`src/rtl/timer_core_if.sv`:
```
// Bus-side bundle for timer_core: the control strobes and configuration coming from
// the register block, plus the timer status going to the interrupt controller.
interface timer_core_if #(
  parameter int WIDTH     = 16,
  parameter int PRE_WIDTH = 8
);
  logic                 en;
  logic                 mode;
  logic                 load;
  logic [WIDTH-1:0]     load_val;
  logic [PRE_WIDTH-1:0] prescale;
  logic                 irq_clr;
  logic [WIDTH-1:0]     count;
  logic                 tick;
  logic                 irq;
  logic                 running;

  modport master (
    output en, mode, load, load_val, prescale, irq_clr,
    input  count, tick, irq, running
  );

  modport slave (
    input  en, mode, load, load_val, prescale, irq_clr,
    output count, tick, irq, running
  );
endinterface

```
`src/rtl/timer_core.sv`:
```
// Programmable down-counting timer with prescaler, one-shot/periodic reload and a
// sticky interrupt flag. All outputs are registered.
module timer_core #(
  parameter int WIDTH     = 16,
  parameter int PRE_WIDTH = 8
) (
  input  logic         clk,
  input  logic         clr_b,
  timer_core_if.slave  bus
);

  typedef enum logic [1:0] {
    IDLE = 2'd0,
    RUN  = 2'd1,
    DONE = 2'd2
  } state_t;

  state_t               state_q;
  logic [PRE_WIDTH-1:0] pre_q;
  logic [PRE_WIDTH-1:0] pre_d;
  logic [WIDTH-1:0]     count_q;
  logic [WIDTH-1:0]     count_d;
  logic [WIDTH-1:0]     reload_q;
  logic                 tick_q;
  logic                 irq_q;
  logic                 running_q;
  logic                 dec_hit;
  logic                 expiring;

  // ">=" rather than "==" so a prescale lowered mid-period cannot let pre_q run past it.
  assign dec_hit  = (pre_q >= bus.prescale);
  assign expiring = (count_q <= WIDTH'(1));
  assign pre_d    = pre_q + PRE_WIDTH'(1);
  assign count_d  = count_q - WIDTH'(1);

  always_ff @(posedge clk or negedge clr_b) begin
    if (!clr_b) begin
      state_q   <= IDLE;
      pre_q     <= '0;
      count_q   <= '0;
      reload_q  <= '0;
      tick_q    <= 1'b0;
      irq_q     <= 1'b0;
      running_q <= 1'b0;
    end else begin
      tick_q <= 1'b0;

      if (bus.irq_clr) begin
        irq_q <= 1'b0;
        if (state_q == DONE) begin
          state_q   <= IDLE;
          running_q <= 1'b0;
        end
      end

      // Later assignments win: load overrides a decrement, expiry overrides irq_clr.
      if (bus.load) begin
        reload_q <= bus.load_val;
        count_q  <= bus.load_val;
        pre_q    <= '0;
        if (bus.load_val != '0) begin
          state_q   <= RUN;
          running_q <= 1'b1;
        end else begin
          state_q   <= IDLE;
          running_q <= 1'b0;
        end
      end else if ((state_q == RUN) && bus.en) begin
        if (dec_hit) begin
          pre_q  <= '0;
          tick_q <= 1'b1;
          if (!expiring) begin
            count_q <= count_d;
          end else begin
            irq_q <= 1'b1;
            if (bus.mode) begin
              count_q <= reload_q;
            end else begin
              count_q   <= '0;
              state_q   <= DONE;
              running_q <= 1'b0;
            end
          end
        end else begin
          pre_q <= pre_d;
        end
      end
    end
  end

  assign bus.count   = count_q;
  assign bus.tick    = tick_q;
  assign bus.irq     = irq_q;
  assign bus.running = running_q;

endmodule

```
`src/flat_wrapper.sv`:
```
// flat-port wrapper written by rule: the top's interface ports become plain ports
module timer_core_flat 
#(
  parameter int WIDTH     = 16,
  parameter int PRE_WIDTH = 8
)
  (clk, clr_b, bus_en, bus_mode, bus_load, bus_load_val, bus_prescale, bus_irq_clr, bus_count, bus_tick, bus_irq, bus_running);
  timer_core_if #(.WIDTH(WIDTH), .PRE_WIDTH(PRE_WIDTH)) bus_i ();
  input  logic clk;
  input  logic clr_b;
  input wire logic [$bits(bus_i.en)-1:0] bus_en;
  input wire logic [$bits(bus_i.mode)-1:0] bus_mode;
  input wire logic [$bits(bus_i.load)-1:0] bus_load;
  input wire logic [$bits(bus_i.load_val)-1:0] bus_load_val;
  input wire logic [$bits(bus_i.prescale)-1:0] bus_prescale;
  input wire logic [$bits(bus_i.irq_clr)-1:0] bus_irq_clr;
  output wire logic [$bits(bus_i.count)-1:0] bus_count;
  output wire logic [$bits(bus_i.tick)-1:0] bus_tick;
  output wire logic [$bits(bus_i.irq)-1:0] bus_irq;
  output wire logic [$bits(bus_i.running)-1:0] bus_running;
  assign bus_i.en = bus_en;
  assign bus_i.mode = bus_mode;
  assign bus_i.load = bus_load;
  assign bus_i.load_val = bus_load_val;
  assign bus_i.prescale = bus_prescale;
  assign bus_i.irq_clr = bus_irq_clr;
  assign bus_count = bus_i.count;
  assign bus_tick = bus_i.tick;
  assign bus_irq = bus_i.irq;
  assign bus_running = bus_i.running;
  timer_core #(.WIDTH(WIDTH), .PRE_WIDTH(PRE_WIDTH)) u_core (.clk(clk), .clr_b(clr_b), .bus(bus_i));
endmodule
```
`config.mk`:
```
export PLATFORM = asap7
export DESIGN_NAME = timer_core_flat
export DESIGN_NICKNAME = d
export VERILOG_FILES = /design/src/rtl/timer_core_if.sv /design/src/rtl/timer_core.sv /design/src/flat_wrapper.sv
export SDC_FILE = /design/constraint.sdc
export NUM_CORES = 1
export LEC_CHECK = 0
export CORE_ASPECT_RATIO = 0.7
export CORE_MARGIN = 1
export CORE_UTILIZATION = 45
export CORNER = BC
export CTS_BUF_LIST = BUFx8_ASAP7_75t_R BUFx16f_ASAP7_75t_R
export CTS_CLUSTER_DIAMETER = 30
export DETAILED_ROUTE_END_ITERATION = 8
export DONT_BUFFER_PORTS = 1
export PLACE_DENSITY = 0.63
export SLEW_MARGIN = 10
export SYNTH_ARGS = -nofsm -noshare
export SYNTH_HDL_FRONTEND = slang
export SYNTH_SLANG_ARGS = --single-unit
export TNS_END_PERCENT = 1
```
`constraint.sdc`:
```
# times in ps, capacitances in fF
create_clock -name clk -period 255 [get_ports clk]
set_clock_uncertainty 20 [all_clocks]
set_input_delay 51 -clock clk [delete_from_list [all_inputs] [get_ports clk]]
set_output_delay 51 -clock clk [all_outputs]
set_load 0.5 [all_outputs]
```
`asap7_excerpts/config.mk`:
```
# Some lines of asap7/config.mk
# A value set with ?= is a default, which the design's own settings replace.
export DONT_USE_CELLS          = *x1p*_ASAP7* *xp*_ASAP7*
export DONT_USE_CELLS          += SDF* ICG*
export IO_PLACER_H             ?= M4
export IO_PLACER_V             ?= M5
export PLACE_DENSITY ?= 0.60
export MIN_ROUTING_LAYER       ?= M2
export MIN_CLK_ROUTING_LAYER   ?= M4
export MAX_ROUTING_LAYER       ?= M7
```
`asap7_excerpts/tech.lef`:
```
# Some lines of asap7/lef/asap7_tech_1x_201209.lef
LAYER M2
  TYPE ROUTING ;
  DIRECTION HORIZONTAL ;
  WIDTH 0.018 ;
  PITCH 0.045 0.036 ;
END M2
LAYER M3
  TYPE ROUTING ;
  DIRECTION VERTICAL ;
  PITCH 0.036 ;
  WIDTH 0.018 ;
END M3
LAYER M4
  TYPE ROUTING ;
  DIRECTION HORIZONTAL ;
  PITCH 0.048 ;
  WIDTH 0.024 ;
END M4
LAYER M5
  TYPE ROUTING ;
  DIRECTION VERTICAL ;
  PITCH 0.048 ;
  WIDTH 0.024 ;
END M5
LAYER M6
  TYPE ROUTING ;
  DIRECTION HORIZONTAL ;
  PITCH 0.064 ;
  WIDTH 0.032 ;
END M6
LAYER M7
  TYPE ROUTING ;
  DIRECTION VERTICAL ;
  PITCH 0.064 ;
  WIDTH 0.032 ;
  TYPE ROUTING ;
  DIRECTION VERTICAL ;
END M7
# Some lines of asap7/lef/asap7sc7p5t_28_R_1x_220121a.lef
SITE asap7sc7p5t
  CLASS CORE ;
  SIZE 0.054 BY 0.270 ;
END asap7sc7p5t
```
`asap7_excerpts/setRC.tcl`:
```
# Some lines of asap7/setRC.tcl
# kohm/um and fF/um, for estimates until the routed wires are extracted.
set_layer_rc -layer M2 -resistance 4.62311E-02 -capacitance 1.84542E-01
set_layer_rc -layer M3 -resistance 3.63251E-02 -capacitance 1.53955E-01
set_layer_rc -layer M4 -resistance 2.03083E-02 -capacitance 1.89434E-01
set_layer_rc -layer M5 -resistance 1.93005E-02 -capacitance 1.71593E-01
set_layer_rc -layer M6 -resistance 1.18619E-02 -capacitance 1.76146E-01
set_layer_rc -layer M7 -resistance 1.25311E-02 -capacitance 1.47030E-01
set_wire_rc -signal -resistance 3.23151E-02 -capacitance 1.73323E-01
set_wire_rc -clock -resistance 5.13971E-02 -capacitance 1.44549E-01
```
`asap7_excerpts/cells.lib`:
```
/* Excerpt of the cell library that the flow read, with its values unchanged. It holds, for a
   selection of cell families, the type with the most total area after synthesis (run 1). Some cells
   of the worst setup path after layout (run 1) are included. Some of that path's arcs have their
   delay table, in full. Of an arc's conditions, only those that set its delay on the path are kept.
   All files have the units and conditions of the first. Everything else is left out. */
/* asap7/lib/NLDM/asap7sc7p5t_AO_RVT_FF_nldm_211120.lib.gz */
library (asap7sc7p5t_AO_RVT_FF_nldm_211120) {
  delay_model : table_lookup;
  capacitive_load_unit (1,ff);
  leakage_power_unit : "1pW";
  time_unit : "1ps";
  voltage_unit : "1V";
  nom_temperature : 0;
  nom_voltage : 0.77;
  operating_conditions (PVT_0P77V_0C) {
    process : 1;
    temperature : 0;
    voltage : 0.77;
  }
  cell (AO21x1_ASAP7_75t_R) {
    area : 0.08748;
    leakage_power () {
      value : 82.0151;
    }
    pin (Y) {
      direction : output;
      function : "(A1 * A2) + (B)";
    }
    pin (A1) {
      direction : input;
      capacitance : 0.620008;
      rise_capacitance : 0.620008;
      fall_capacitance : 0.611597;
    }
    pin (A2) {
      direction : input;
      capacitance : 0.634173;
      rise_capacitance : 0.634173;
      fall_capacitance : 0.634001;
    }
    pin (B) {
      direction : input;
      capacitance : 0.634463;
      rise_capacitance : 0.626818;
      fall_capacitance : 0.634463;
    }
  }
}
/* asap7/lib/NLDM/asap7sc7p5t_INVBUF_RVT_FF_nldm_220122.lib.gz */
library (asap7sc7p5t_INVBUF_RVT_FF_nldm_211120) {
  cell (INVx1_ASAP7_75t_R) {
    area : 0.04374;
    leakage_power () {
      value : 32.6162;
    }
    pin (Y) {
      direction : output;
      function : "!A";
    }
    pin (A) {
      direction : input;
      capacitance : 0.683716;
      rise_capacitance : 0.683678;
      fall_capacitance : 0.683716;
    }
  }
}
/* asap7/lib/NLDM/asap7sc7p5t_SIMPLE_RVT_FF_nldm_211120.lib.gz */
library (asap7sc7p5t_SIMPLE_RVT_FF_nldm_250407) {
  lu_table_template (delay_template_7x7) {
    variable_1 : input_net_transition;
    variable_2 : total_output_net_capacitance;
  }
  cell (AND2x2_ASAP7_75t_R) {
    area : 0.08748;
    pin (Y) {
      direction : output;
      function : "(A * B)";
      timing () {
        related_pin : "A";
        timing_sense : positive_unate;
        timing_type : combinational;
        cell_fall (delay_template_7x7) {
          index_1 ("5, 10, 20, 40, 80, 160, 320");
          index_2 ("1.44, 2.88, 5.76, 11.52, 23.04, 46.08, 92.16");
          values ( \
            "14.7889, 17.0451, 20.8803, 27.86, 41.3652, 68.1907, 121.715", \
            "16.4898, 18.7461, 22.5859, 29.5735, 43.0813, 69.8785, 123.438", \
            "19.8157, 22.0731, 25.917, 32.9184, 46.4411, 73.2667, 126.787", \
            "25.0816, 27.4386, 31.3662, 38.4146, 51.9648, 78.7589, 132.277", \
            "32.54, 35.0937, 39.1746, 46.3279, 59.9448, 86.7175, 140.217", \
            "43.3031, 46.1448, 50.5439, 57.8752, 71.442, 98.2539, 151.8", \
            "59.4116, 62.6412, 67.507, 75.2738, 89.032, 115.719, 169.205" \
          );
        }
      }
    }
    pin (A) {
      direction : input;
      capacitance : 0.565527;
      rise_capacitance : 0.565527;
      fall_capacitance : 0.554236;
    }
    pin (B) {
      direction : input;
      capacitance : 0.577011;
      rise_capacitance : 0.576139;
      fall_capacitance : 0.577011;
    }
  }
  cell (XNOR2x2_ASAP7_75t_R) {
    area : 0.16038;
    cell_leakage_power : 154.365;
    leakage_power () {
      value : 154.365;
    }
    pin (Y) {
      direction : output;
      function : "(A * B) + (!A * !B)";
      timing () {
        related_pin : "A";
        timing_sense : negative_unate;
        timing_type : combinational;
        when : "!B";
        cell_fall (delay_template_7x7) {
          index_1 ("5, 10, 20, 40, 80, 160, 320");
          index_2 ("1.44, 2.88, 5.76, 11.52, 23.04, 46.08, 92.16");
          values ( \
            "24.3923, 26.9705, 31.2209, 38.5951, 52.3085, 79.1739, 132.686", \
            "25.8455, 28.4222, 32.6686, 40.0431, 53.757, 80.6334, 134.165", \
            "28.2334, 30.7988, 35.0457, 42.4132, 56.1296, 83.0013, 136.508", \
            "31.4746, 34.0404, 38.2794, 45.6578, 59.3704, 86.2208, 139.728", \
            "35.9253, 38.4857, 42.7374, 50.1081, 63.826, 90.6592, 144.152", \
            "41.8263, 44.3964, 48.6466, 56.0365, 69.7574, 96.5921, 150.071", \
            "49.7777, 52.2602, 56.5202, 63.9578, 77.6851, 104.574, 158.075" \
          );
        }
      }
    }
    pin (A) {
      direction : input;
      capacitance : 1.08224;
      rise_capacitance : 1.07583;
      fall_capacitance : 1.08224;
    }
    pin (B) {
      direction : input;
      capacitance : 1.01434;
      rise_capacitance : 1.01434;
      fall_capacitance : 0.918217;
    }
  }
}
/* asap7/lib/NLDM/asap7sc7p5t_SEQ_RVT_FF_nldm_220123.lib */
library (asap7sc7p5t_SEQ_RVT_FF_nldm_220123) {
  cell (DFFASRHQNx1_ASAP7_75t_R) {
    area : 0.37908;
    leakage_power () {
      value : 190.671;
    }
    pin (QN) {
      direction : output;
      function : "IQN";
    }
    pin (CLK) {
      direction : input;
      capacitance : 0.503152;
      rise_capacitance : 0.503152;
      fall_capacitance : 0.502958;
    }
    pin (D) {
      direction : input;
      capacitance : 0.623429;
      rise_capacitance : 0.623429;
      fall_capacitance : 0.620511;
    }
    pin (RESETN) {
      direction : input;
      capacitance : 0.802909;
      rise_capacitance : 0.802909;
      fall_capacitance : 0.800303;
    }
    pin (SETN) {
      direction : input;
      capacitance : 1.16446;
      rise_capacitance : 1.16211;
      fall_capacitance : 1.16446;
    }
    ff (IQN,IQNN) {
      clear : "!SETN";
      clocked_on : "CLK";
      next_state : "!D";
      preset : "!RESETN";
    }
  }
}
```
== Word-level counts from Yosys, hierarchy flattened ==
Cells that the tools add are included.

* Eq/ne operators: 2
* Reduce and logical (&&, ||, !) cells: 5
* Muxes and demuxes: 32
* Add/sub/neg operators: 2
* Magnitude comparators: 2

{| class="wikitable"
|+ Operators by type and width
! operator !! count
|-
| $mux 16 || 5
|-
| $mux 8 || 3
|-
| $mux 1 || 17
|-
| $le 16x1->1 const B || 1
|-
| $reduce_bool 16->1 || 1
|-
| $sub 16x1->16 const B || 1
|-
| $mux 2 || 7
|-
| $add 8x1->8 const B || 1
|-
| $ge 8x8->1 || 1
|-
| $reduce_bool 2->1 || 2
|-
| $eq 2x1->1 const B || 1
|-
| $eq 2x2->1 const B || 1
|-
| $reduce_and 2->1 || 1
|-
| $logic_and 1x1->1 || 1
|}

* Input port bits: 30
* Output and inout bits: 19
* Flip-flop bits (word level): 45
* Logic and storage cells: 50

== Longest topological paths before layout ==
Gate-level depths: netlist (run 1).

* Depth in word-level cells: 8
* Gate-level depth with buffers: 8
* Mapped depth without buffers: 6

== Worst setup path after synthesis (run 1) ==
OpenSTA, ideal clock, no wires.

* Path kind: register -> register
* Start: reg u_core.pre_q[0]
* End: reg u_core.count_q[10], in the netlist u_core.bus.count[10]
* Required time: 220.3 ps
* Path buffers: 2
* Setup time: 14.7 ps
* Setup slack: 11.2 ps
* Arrival: 209.1 ps
* Clock period less this slack: 243.8 ps
* Cell stages (with the launch flop): 9
* Cell sequence: DFFASRHQNx1 > BUFx6f > OA211x2 > OA22x2 > MAJx2 > OA211x2 > BUFx3 > NOR2x2 > OA21x2

* Word-level cells in the longest chain between the ends: 3

{| class="wikitable"
|+ RTL lines
! item !! line !! text
|-
| start: declaration || timer_core.sv:19 || <nowiki>logic [PRE_WIDTH-1:0] pre_q;</nowiki>
|-
| start signal: assignment || timer_core.sv:85 || <nowiki>pre_q <= pre_d;</nowiki>
|-
| $ge 8x8->1 || timer_core.sv:31 || <nowiki>assign dec_hit = (pre_q >= bus.prescale);</nowiki>
|-
| $reduce_bool 2->1 (no source line) || - ||
|-
| $reduce_and 2->1 (no source line) || - ||
|-
| end signal: assignment || timer_core.sv:59 || <nowiki>count_q <= bus.load_val;</nowiki>
|-
| end signal: assignment || timer_core.sv:73 || <nowiki>count_q <= count_d;</nowiki>
|-
| end signal: assignment || timer_core.sv:77 || <nowiki>count_q <= reload_q;</nowiki>
|-
| end: declaration || timer_core.sv:21 || <nowiki>logic [WIDTH-1:0] count_q;</nowiki>
|}

No other way between the ends.
A chain may end at the register's enable or synchronous reset.

== Worst setup path after layout (run 1) ==
* Start: reg u_core.pre_q[6]
* End: reg u_core.count_q[14], in the netlist u_core.bus.count[14]

Same word-level chain as after synthesis.

== The excerpt's cells in the synthesized netlist (run 1) ==
{| class="wikitable"
|+ Instances and area
! cell !! count !! total area (um2)
|-
| DFFASRHQNx1 || 45 || 17.059
|-
| AO21x1 || 25 || 2.187
|-
| XNOR2x2 || 13 || 2.085
|-
| INVx1 || 41 || 1.793
|-
| AND2x2 || 12 || 1.050
|-
| other types (28) || 166 || 17.613
|-
| total || 302 || 41.786
|}

== Slew, load and delay along the final worst setup path (run 1) ==
With extracted wires. A load is pins plus wire; the timer also models wire resistance, so a delay can differ from the table's value at that load.

* Path kind: register -> register
* Clock arrival at the launching flip-flop: 36.8 ps

{| class="wikitable"
|+ Arc by arc
! cell !! arc !! transitions !! input wire delay (ps) !! input slew (ps) !! load (fF) !! arc delay (ps) !! arrival at the output (ps)
|-
| DFFASRHQNx1 || CLK to QN || rise to rise || 0.0 || 13.1 || 3.56 || 50.8 || 87.6
|-
| XNOR2x2 || A to Y || rise to fall || 0.4 || 32.1 || 1.47 || 30.2 || 118.2
|-
| OR4x1 || A to Y || fall to fall || 0.2 || 9.0 || 0.61 || 22.1 || 140.5
|-
| AND2x2 || A to Y || fall to fall || 0.0 || 9.2 || 3.00 || 18.5 || 159.1
|-
| OA211x2 || B to Y || fall to fall || 0.2 || 11.2 || 7.10 || 36.3 || 195.6
|-
| OR2x2 || B to Y || fall to fall || 0.7 || 26.3 || 11.86 || 35.7 || 232.0
|-
| AO221x1 || A2 to Y || fall to fall || 1.5 || 36.0 || 0.67 || 26.0 || 259.5
|}

* Arrival: 259.6 ps
* Required time: 267.2 ps
* Setup slack: 7.6 ps

==> results.sh, run 1 <==
export IMPL_p_int_uw=433
export IMPL_path_cells="XNOR2x2, OR4x1, AND2x2, OA211x2, OR2x2, AO221x1"
export IMPL_row_count=29
export IMPL_swShare_pct=32.7
export IMPL_clock_fmax_mhz=4040
export IMPL_cts_hold_buf=13
export IMPL_synth_area_per_cell_um2=0.138
export IMPL_synth_cell_type_count=33
export IMPL_pwr_share_clk_pct=28.5
export IMPL_dr_wl_m3_um=423
export IMPL_clkTransAtPathRegs_ps=13
export IMPL_arrival_ps=260
export IMPL_final_max_slew_viol_count=0
export IMPL_hold_viol_final=0
export IMPL_cp_max_fo=12
export IMPL_status="completed"
export IMPL_io_buffers=0
export IMPL_cpPeakStageDelay_ps=51
export IMPL_cap_violations=0
export IMPL_final_nets=402
export IMPL_required_ps=267
export IMPL_drt_wl_total_um=958
export IMPL_power_density_nw_per_um2=13400
export IMPL_grt_max_degree=46
export IMPL_final_setup_viol_count=0
export IMPL_core_um2=89.6
export IMPL_period_needed_ps=247
export IMPL_dieHeight_um=10.1
export IMPL_final_design_area_no_fill_um2=48.0
export IMPL_setup_tns_ps=0
export IMPL_remaining_drc_errors=0
export IMPL_startpoint_type="register"
export IMPL_ios=49
export IMPL_cts_made_buffers=5
export IMPL_cts_resized=0
export IMPL_cts_root_buf="BUFx8"
export IMPL_die_w_um=13.5
export IMPL_post_drt_wl_per_cell_um=2.22
export IMPL_gp_congestion=0.513
export IMPL_cellLeakagePower_uw=0.0235
export IMPL_netlist_instances=302
export IMPL_drive_gt1_share_pct=27.6
export IMPL_worstSetupPathType="register to register"
export IMPL_drt_iter0_drc=75
export IMPL_die_area_um2=136
export IMPL_cts_sinks=45
export IMPL_post_dp_hpwl_um=712
export IMPL_clk_latency_ps=37
export IMPL_tightestPinTransition_ps=151
export IMPL_post_cts_setup_buffers=0
export IMPL_area_delta_synth_final_pct=14.9
export IMPL_diodes=0
export IMPL_antenna_left=0
export IMPL_comb_power_share_pct=30.4
export IMPL_p_seq_share_pct=41.1
export IMPL_clockBufferDepth=2
export IMPL_initial_utilization_pct=46.6
export IMPL_ys_seq_area_share_pct=40.8
export IMPL_p_sw_uw=211
export IMPL_vias_per_cell=7.28
export IMPL_hold_path_class="input port to register"
export IMPL_wl_m4_um=119
export IMPL_place_area_um2=46.0
export IMPL_cts_tree="done"
export IMPL_endpoint_kind="register"
export IMPL_timing_slew_headroom_pct=52.9
export IMPL_h_tree_depth=2
export IMPL_vias=3139
export IMPL_grt_pass1_vias=2846
export IMPL_ys_warn_count=1
export IMPL_track_usage_pct=8.85
export IMPL_syn_cell_area_um2=41.8
export IMPL_peakVddDrop_mv=3.49
export IMPL_critPathSlowestCell="DFFASRHQNx1"
export IMPL_rsz0062_at_grt="false"
export IMPL_grt_pass1_wl_mm=1.47
export IMPL_first_pass_iters=2
export IMPL_synth_ff_latch_count=45
export IMPL_fin_crit_sh_pct=97.0
export IMPL_wl_m2_um=375
export IMPL_gr_total_overflow=0
==> kinds of logic after synthesis <==
logic type,after synthesis,synth area share [%]
AO/OA/AOI/OAI,88,24.2
XOR/XNOR,14,5.37
adder cells (fa/ha/maj),2,0.628
buffers and inverters,57,7.57
flip-flops,45,40.8
other,1,0.105
AND/OR/NAND/NOR,95,21.2
==> power by group through the flow <==
stage	registers [uW]	logic (uW)	clock network, uW
5_1_grt	267	206	193
2_1_floorplan	275	152	0
4_1_cts	265	197	186
3_5_place_dp	269	185	0
3_3_place_gp	269	184	0
6_report	265	196	183
==> critical path: cells and delay by family (launching register included) <==
family,cells,cell delay [ps]
AO/OA/AOI/OAI,2,62
XOR/XNOR,1,30
flip-flops,1,51
AND/OR/NAND/NOR,3,76
==> flip-flops by register name, summed over array words and instances, names as in the netlist <==
| name | count |
|---|---|
| u_core.bus.running | 1 |
| u_core.bus.count | 16 |
| u_core.pre_q | 8 |
| u_core.bus.tick | 1 |
| u_core.bus.irq | 1 |
| u_core.reload_q | 16 |
| u_core.state_q | 2 |
==> path summary, 6_finish.rpt <==
check	startpoint	endpoint	slack, ps	cells past startpoint
max	u_core.pre_q[6]$_DFFE_PN0P_	u_core.bus.count[14]$_DFFE_PN0P_	8	6
min	bus_irq_clr	u_core.state_q[1]$_DFF_PN0_	1	2
max reg2reg	u_core.pre_q[6]$_DFFE_PN0P_	u_core.bus.count[14]$_DFFE_PN0P_	8	6
min reg2reg	u_core.reload_q[12]$_DFFE_PN0P_	u_core.reload_q[12]$_DFFE_PN0P_	18	1
max in group asynchronous	clr_b	u_core.bus.count[4]$_DFFE_PN0P_	164	1
min in group asynchronous	clr_b	u_core.reload_q[10]$_DFFE_PN0P_	21	1
==> cell usage in the layout (no fill, tap or decap), drive strengths merged, types with 10 or more instances in the layout <==
master,instances
INV,44
OAI21,10
AO21,25
AND3,17
NOR2,13
DFFASRHQN,45
OA21,12
TIEHI,45
XNOR2,13
AND4,13
AOI21,16
AND2,12
NAND2,10
BUF,40
==> metrics by stage <==
step	hold WS (ps)	util [%]	setup WS, ps	total power [uW]	cells
floorplan	14.1	-	11.2	427	346
global placement	15.3	51.3	13.7	453	410
detailed placement	15.1	51.3	11.0	454	410
CTS	0.598	53.5	9.02	648	431
global route	0.612	53.5	2.15	666	431
finish	1.22	53.5	7.61	644	431
==> metal layers <==
metal	global-route usage, %	up-vias	part of all wire [%]
M7	0	-	0
M6	0	0	0
M5	2.47	0	4.1
M4	4.13	36	12
M3	16.0	204	44
M2	21.0	1741	39
M1	-	1158	-
==> cell usage after synthesis (all sizes together) <==
library cell / n / area, um2
AND2: 12 / 1.05
AND3: 17 / 1.49
AND4: 13 / 1.34
AND5: 2 / 0.233
AO21: 25 / 2.19
AO22: 1 / 0.131
AO221: 4 / 0.583
AO32: 5 / 0.583
AOI21: 16 / 1.87
AOI211: 5 / 0.875
BUF: 16 / 1.37
DFFASRHQN: 45 / 17.1
INV: 41 / 1.79
MAJ: 2 / 0.262
NAND2: 10 / 0.875
NOR2: 13 / 1.20
OA21: 12 / 1.22
OA211: 4 / 0.467
OA22: 2 / 0.292
OA221: 1 / 0.233
OA222: 3 / 0.525
OAI21: 10 / 1.17
OR2: 9 / 0.787
OR3: 7 / 0.612
OR4: 7 / 0.714
OR5: 5 / 0.583
TIEHI: 1 / 0.0437
XNOR2: 13 / 2.08
XOR2: 1 / 0.160
==> layout make-up <==
cell class | instances | area, um2
Sequential cell | 45 | 17.1
Timing Repair Buffer | 35 | 2.93
Multi-Input combinational cell | 199 | 21.5
Tie cell | 45 | 1.97
Fill cell | 501 | 41.6
Clock buffer | 5 | 0.875
Tap cell | 58 | 1.69
Inverter | 41 | 1.79
Clock inverter | 3 | 0.160
No activity file was read; power rests on OpenSTA's default activity.
==> run 2, diff against run 1 <==
CELL_PAD_IN_SITES_DETAIL_PLACEMENT = 1   (was default)
CELL_PAD_IN_SITES_GLOBAL_PLACEMENT = 2   (was default)
CORE_UTILIZATION = 42   (was 45)
PLACE_DENSITY = 0.83   (was 0.63)
REMOVE_ABC_BUFFERS = 1   (was default)
==> results.sh, run 2 (same netlist as run 1, synthesis figures left out) <==
export IMPL_status="completed"
export IMPL_gp_congestion=0.532
export IMPL_arrival_ps=259
export IMPL_core_um2=96.2
export IMPL_nFillCells=657
export IMPL_antenna_left=0
export IMPL_peakVddDrop_mv=3.76
export IMPL_clockBufferDepth=2
export IMPL_path_cells="OA22x2, OR4x1, AND2x2, OA211x2, OR2x2, AO221x1"
export IMPL_endpoint_kind="register"
export IMPL_clk_latency_ps=37
export IMPL_final_setup_viol_count=0
export IMPL_cts_sinks=45
export IMPL_row_count=30
export IMPL_drive_gt1_share_pct=27.8
export IMPL_period_needed_ps=246
export IMPL_die_w_um=13.9
export IMPL_track_usage_pct=8.62
export IMPL_utilization_pct=50.2
export IMPL_vias_per_cell=7.35
export IMPL_ios=49
export IMPL_io_buffers=0
export IMPL_cts_tree="done"
export IMPL_startpoint_type="register"
export IMPL_cellLeakagePower_uw=0.0237
export IMPL_grt_pass1_vias=2998
export IMPL_cpPeakStageDelay_ps=57
export IMPL_post_dp_hpwl_um=779
export IMPL_final_max_slew_viol_count=0
export IMPL_hold_path_class="input port to register"
export IMPL_crit_family="compound AO/OA/AOI/OAI gates"
export IMPL_h_tree_depth=2
export IMPL_dieHeight_um=10.3
export IMPL_cap_violations=0
export IMPL_tightestPinTransition_ps=150
export IMPL_worstSetupPathType="register to register"
export IMPL_area_delta_synth_final_pct=15.5
export IMPL_grt_pass1_wl_mm=1.57
export IMPL_diodes=0
export IMPL_cts_resized=0
export IMPL_grt_max_degree=46
export IMPL_post_drt_wl_per_cell_um=2.34
export IMPL_clock_fmax_mhz=4060
export IMPL_gr_total_overflow=0
export IMPL_cts_made_buffers=5
export IMPL_critPathSlowestCell="DFFASRHQNx1"
export IMPL_timing_slew_headroom_pct=53.0
export IMPL_cp_max_fo=12
export IMPL_fin_crit_sh_pct=96.5
export IMPL_initial_utilization_pct=43.4
export IMPL_drt_iter0_drc=94
export IMPL_worst_path_buf_inv=0
export IMPL_die_area_um2=144
export IMPL_required_ps=268
export IMPL_power_density_nw_per_um2=13600
export IMPL_final_nets=404
export IMPL_first_pass_iters=3
export IMPL_hold_viol_final=0
export IMPL_vias=3191
export IMPL_cts_root_buf="BUFx8"
export IMPL_clkTransAtPathRegs_ps=13
export IMPL_layout_common_cells="45 x DFFASRHQNx1, 45 x TIEHIx1, 42 x INVx1"
export IMPL_rsz0062_at_grt="false"
export IMPL_drt_wl_total_mm=1.02
export IMPL_setup_tns_ps=0
export IMPL_remaining_drc_errors=0
[run 2: final timing paths]
check | endpoint | from | depth (start not counted) | slack, ps
worst min register to register | u_core.reload_q[9]$_DFFE_PN0P_ | u_core.reload_q[9]$_DFFE_PN0P_ | 1 | 18
worst min-delay path | u_core.state_q[1]$_DFF_PN0_ | bus_irq_clr | 2 | 1
worst max-delay path | u_core.bus.count[11]$_DFFE_PN0P_ | u_core.pre_q[4]$_DFFE_PN0P_ | 6 | 9
worst max register to register | u_core.bus.count[11]$_DFFE_PN0P_ | u_core.pre_q[4]$_DFFE_PN0P_ | 6 | 9
min in group asynchronous | u_core.reload_q[4]$_DFFE_PN0P_ | clr_b | 1 | 20
max in group asynchronous | u_core.bus.count[10]$_DFFE_PN0P_ | clr_b | 1 | 163
[run 2: cell type report]
cell class	instances	area [um2]	share of cell area (%)
clock inverters	1	0.0437	0.0906
flip-flops and latches	45	17.1	35.3
well taps	60	1.75	3.63
repair buffers	37	3.08	6.37
tie cells	45	1.97	4.08
clock buffers	6	1.05	2.18
multi-input cells	199	21.5	44.6
inverters	41	1.79	3.72
[run 2: routing by layer]
| metal | share of wire, % | track usage [%] | routed length [um] |
|---|---|---|---|
| M2 | 41 | 21.6 | 415 |
| M3 | 45 | 15.8 | 453 |
| M4 | 11 | 2.86 | 110 |
| M5 | 3.4 | 2.05 | 35 |
| M6 | 0 | 0 | 0 |
| M7 | 0 | 0 | 0 |
[run 2: through the flow]
step	setup slack (ps)	cell area, um2	std cells	hold WS, ps	power [uW]
6_report	8.89	48.3	434	1.02	655
5_1_grt	3.95	48.3	434	1.30	675
4_1_cts	10.3	48.3	434	0.913	658
3_5_place_dp	11.7	46.4	416	15.2	454
3_3_place_gp	15.4	46.4	416	15.4	451
2_1_floorplan	-19.4	42.3	330	14.1	414
[run 2: timing repair]
action,CTS,global route
hold buffers,11,0
setup buffers,0,0
setup endpoints to repair,0,0
endpoints found under the hold margin,57,0
[run 2: power by group]
group / switching [uW] / leakage, uW / internal, uW / total, uW
registers: 23.4 / 0.00517 / 242 / 266
clock network: 87.7 / 0.000930 / 108 / 195
logic: 96.7 / 0.0177 / 97.0 / 194
total: 208 / 0.0237 / 447 / 655
[run 2: worst register-to-register path, stage by stage (launching register included)]
cell         delay (ps)
DFFASRHQNx1          57
OA22x2               24
OR4x1                26
AND2x2               19
OA211x2              33
OR2x2                35
AO221x1              29
==> run 3, diff against run 2 <==
--- a/config.mk
+++ b/config.mk
@@ -6,15 +6,16 @@
 export NUM_CORES = 1
 export LEC_CHECK = 0
+export ABC_AREA = 1
+export BUFFER_PORTS_ARGS = -buffer_cell BUFx2_ASAP7_75t_R
 export CELL_PAD_IN_SITES_DETAIL_PLACEMENT = 1
 export CELL_PAD_IN_SITES_GLOBAL_PLACEMENT = 2
 export CORE_ASPECT_RATIO = 0.7
 export CORE_MARGIN = 1
-export CORE_UTILIZATION = 42
+export CORE_UTILIZATION = 38
 export CORNER = BC
 export CTS_BUF_LIST = BUFx8_ASAP7_75t_R BUFx16f_ASAP7_75t_R
 export CTS_CLUSTER_DIAMETER = 30
 export DETAILED_ROUTE_END_ITERATION = 8
-export DONT_BUFFER_PORTS = 1
-export PLACE_DENSITY = 0.83
+export PLACE_DENSITY = 0.82
 export REMOVE_ABC_BUFFERS = 1
 export SLEW_MARGIN = 10
==> constraint.sdc (replaced) <==
# times in ps, capacitances in fF
create_clock -name clk -period 255 [get_ports clk]
set_clock_uncertainty 20 [all_clocks]
set_input_delay 12.75 -clock clk [delete_from_list [all_inputs] [get_ports clk]]
set_output_delay 12.75 -clock clk [all_outputs]
set_load 0.5 [all_outputs]
==> results.sh, run 3 <==
export IMPL_p_int_uw=454
export IMPL_cts_resized=0
export IMPL_grt_max_degree=41
export IMPL_area_delta_synth_final_pct=24.2
export IMPL_first_pass_iters=3
export IMPL_synth_most_common_cell="NAND2x1"
export IMPL_hold_path_class="input port to register"
export IMPL_clock_fmax_mhz=4130
export IMPL_synth_compound_area_share_pct=19.3
export IMPL_vias_per_cell=6.22
export IMPL_track_usage_pct=7.96
export IMPL_vias=3597
export IMPL_ys_async_sr_fraction_pct=100
export IMPL_hold_viol_final=0
export IMPL_grt_pass1_wl_mm=1.72
export IMPL_synth_commonest_cells="59 x NAND2x1, 45 x DFFASRHQNx1, 45 x NOR2x1"
export IMPL_final_common_cell="BUFx2"
export IMPL_io_buffers=48
export IMPL_gr_total_overflow=0
export IMPL_ys_flop_type="DFFASRHQNx1"
export IMPL_clk_latency_ps=38
export IMPL_rsz0062_at_grt="false"
export IMPL_path_cells="XOR2x1, AND2x2, AOI21x1, OAI21x1, AOI21x1, BUFx6f, NOR2x1, AOI21x1, BUFx2"
export IMPL_critPathSlowestCell="DFFASRHQNx1"
export IMPL_antenna_left=0
export IMPL_diodes=0
export IMPL_startpoint_type="register"
export IMPL_required_ps=260
export IMPL_comb_power_share_pct=37.5
export IMPL_cts_root_buf="BUFx8"
export IMPL_row_count=34
export IMPL_clkTransAtPathRegs_ps=14
export IMPL_cap_violations=0
export IMPL_p_sw_uw=271
export IMPL_crit_family="flip-flops"
export IMPL_drive_gt1_share_pct=35.1
export IMPL_power_total_uw=725
export IMPL_setup_tns_ps=0
export IMPL_period_needed_ps=242
export IMPL_tightestPinTransition_ps=147
export IMPL_gp_congestion=0.569
export IMPL_fin_crit_sh_pct=94.9
export IMPL_core_um2=122
export IMPL_h_tree_depth=2
export IMPL_swShare_pct=37.3
export IMPL_post_cts_setup_buffers=0
export IMPL_final_nets=539
export IMPL_layout_common_cells="95 x BUFx2, 59 x NAND2x1, 45 x NOR2x1, 45 x DFFASRHQNx1, 45 x TIEHIx1"
export IMPL_drt_wl_total_mm=1.09
export IMPL_status="completed"
export IMPL_die_w_um=15.3
export IMPL_cp_max_fo=15
export IMPL_final_setup_viol_count=0
export IMPL_post_drt_wl_per_cell_um=1.88
export IMPL_nFillCells=850
export IMPL_synth_simple_area_share_pct=31.6
export IMPL_p_seq_share_pct=35.9
export IMPL_clockBufferDepth=2
export IMPL_cts_hold_buf=47
export IMPL_grt_pass1_vias=3445
export IMPL_drt_iter0_drc=94
export IMPL_synthTopCellsByArea="DFFASRHQNx1 36%, NAND2x1 11%, NOR2x1 8.3%"
export IMPL_syn_cell_area_um2=47.3
export IMPL_yosys_area_share_xor_xnor_pct=4.44
export IMPL_initial_utilization_pct=38.8
export IMPL_ys_warn_count=1
export IMPL_ios=49
export IMPL_synth_top_cell_area_share_pct=36.1
export IMPL_utilization_pct=48.2
export IMPL_post_dp_hpwl_um=821
export IMPL_netlist_instances=365
export IMPL_power_density_nw_per_um2=12300
export IMPL_ys_seq_area_share_pct=36.1
export IMPL_seq_area_um2=17.1
export IMPL_cts_sinks=45
export IMPL_dr_wl_m3_um=489
export IMPL_cts_made_buffers=5
export IMPL_cellLeakagePower_uw=0.0301
export IMPL_wl_m2_um=491
export IMPL_pwr_share_clk_pct=26.6
export IMPL_critPathMostFrequentCell="AOI21x1"
export IMPL_worst_path_buf_inv=2
export IMPL_die_area_um2=174
export IMPL_endpoint_kind="register"
export IMPL_timing_slew_headroom_pct=54.0
export IMPL_synth_ff_latch_count=45
export IMPL_synth_cell_type_count=32
export IMPL_synth_area_per_cell_um2=0.130
export IMPL_arrival_ps=247
export IMPL_dieHeight_um=11.3
export IMPL_yosys_area_top_type="DFFASRHQNx1"
export IMPL_synth_comb_area_leader="simple AND/OR/NAND/NOR gates"
export IMPL_multi_input_area_um2=26.2
export IMPL_cpPeakStageDelay_ps=57
export IMPL_wl_m4_um=81
export IMPL_peakVddDrop_mv=3.54
export IMPL_synth_adder_area_share_pct=0
export IMPL_worstSetupPathType="register to register"
export IMPL_remaining_drc_errors=0
export IMPL_cts_tree="done"
export IMPL_final_max_slew_viol_count=0
[run 3: worst paths after layout]
check                      slack [ps]                               end                            from  depth (start not counted)
min in group asynchronous           4  u_core.bus.count[11]$_DFFE_PN0P_                           clr_b                          3
max in group asynchronous         152  u_core.bus.count[12]$_DFFE_PN0P_                           clr_b                          4
max reg2reg                        13  u_core.bus.count[15]$_DFFE_PN0P_     u_core.pre_q[7]$_DFFE_PN0P_                          9
min reg2reg                        18    u_core.reload_q[3]$_DFFE_PN0P_  u_core.reload_q[3]$_DFFE_PN0P_                          1
max                                13  u_core.bus.count[15]$_DFFE_PN0P_     u_core.pre_q[7]$_DFFE_PN0P_                          9
min                                 1          u_core.bus.irq$_DFF_PN0_                     bus_irq_clr                          5
[run 3: layout make-up]
class	count	share of cell area [%]
inverters	50	3.90
repair buffers	108	13.9
clock inverters	3	0.348
well taps	68	3.38
clock buffers	5	1.49
flip-flops and latches	45	29.0
multi-input cells	254	44.6
tie cells	45	3.35
[run 3: through the flow]
stage | area (um2) | worst slack, ps | hold WS (ps) | std cells
final | 58.7 | 13.1 | 1.03 | 578
after global routing | 58.7 | 5.00 | 1.19 | 578
after CTS | 58.7 | 12.5 | 0.445 | 578
after detailed placement | 54.2 | 22.4 | 9.02 | 523
after global placement | 54.2 | 25.0 | 9.01 | 523
after floorplan | 47.5 | -30.8 | -24.2 | 394
[run 3: power groups by stage]
stage	Combinational, uW	Clock, uW	Sequential, uW
after floorplan	180	0	269
after global placement	254	0	265
after detailed placement	255	0	265
after CTS	273	193	260
after global routing	286	202	262
final	272	193	260
[run 3: kinds of logic after synthesis]
logic type      Yosys count
compound gates           84
other cells               1
flops                    45
simple gates            157
xor+xnor                 13
buf+inv                  65
[run 3: per-layer routing]
| metal | part of all wire (%) | vias up | GRT usage (%) |
|---|---|---|---|
| M1 | - | 1384 | - |
| M7 | 0 | - | 0 |
| M2 | 45 | 2031 | 20.0 |
| M4 | 7.5 | 29 | 2.27 |
| M6 | 0 | 0 | 0 |
| M5 | 2.0 | 0 | 1.31 |
| M3 | 45 | 153 | 15.3 |
[run 3: tightest hold or removal path, stage by stage]
cell	delay, ps
BUFx2	10
BUFx2	12
BUFx2	14
NOR2x1	8
AO21x1	13
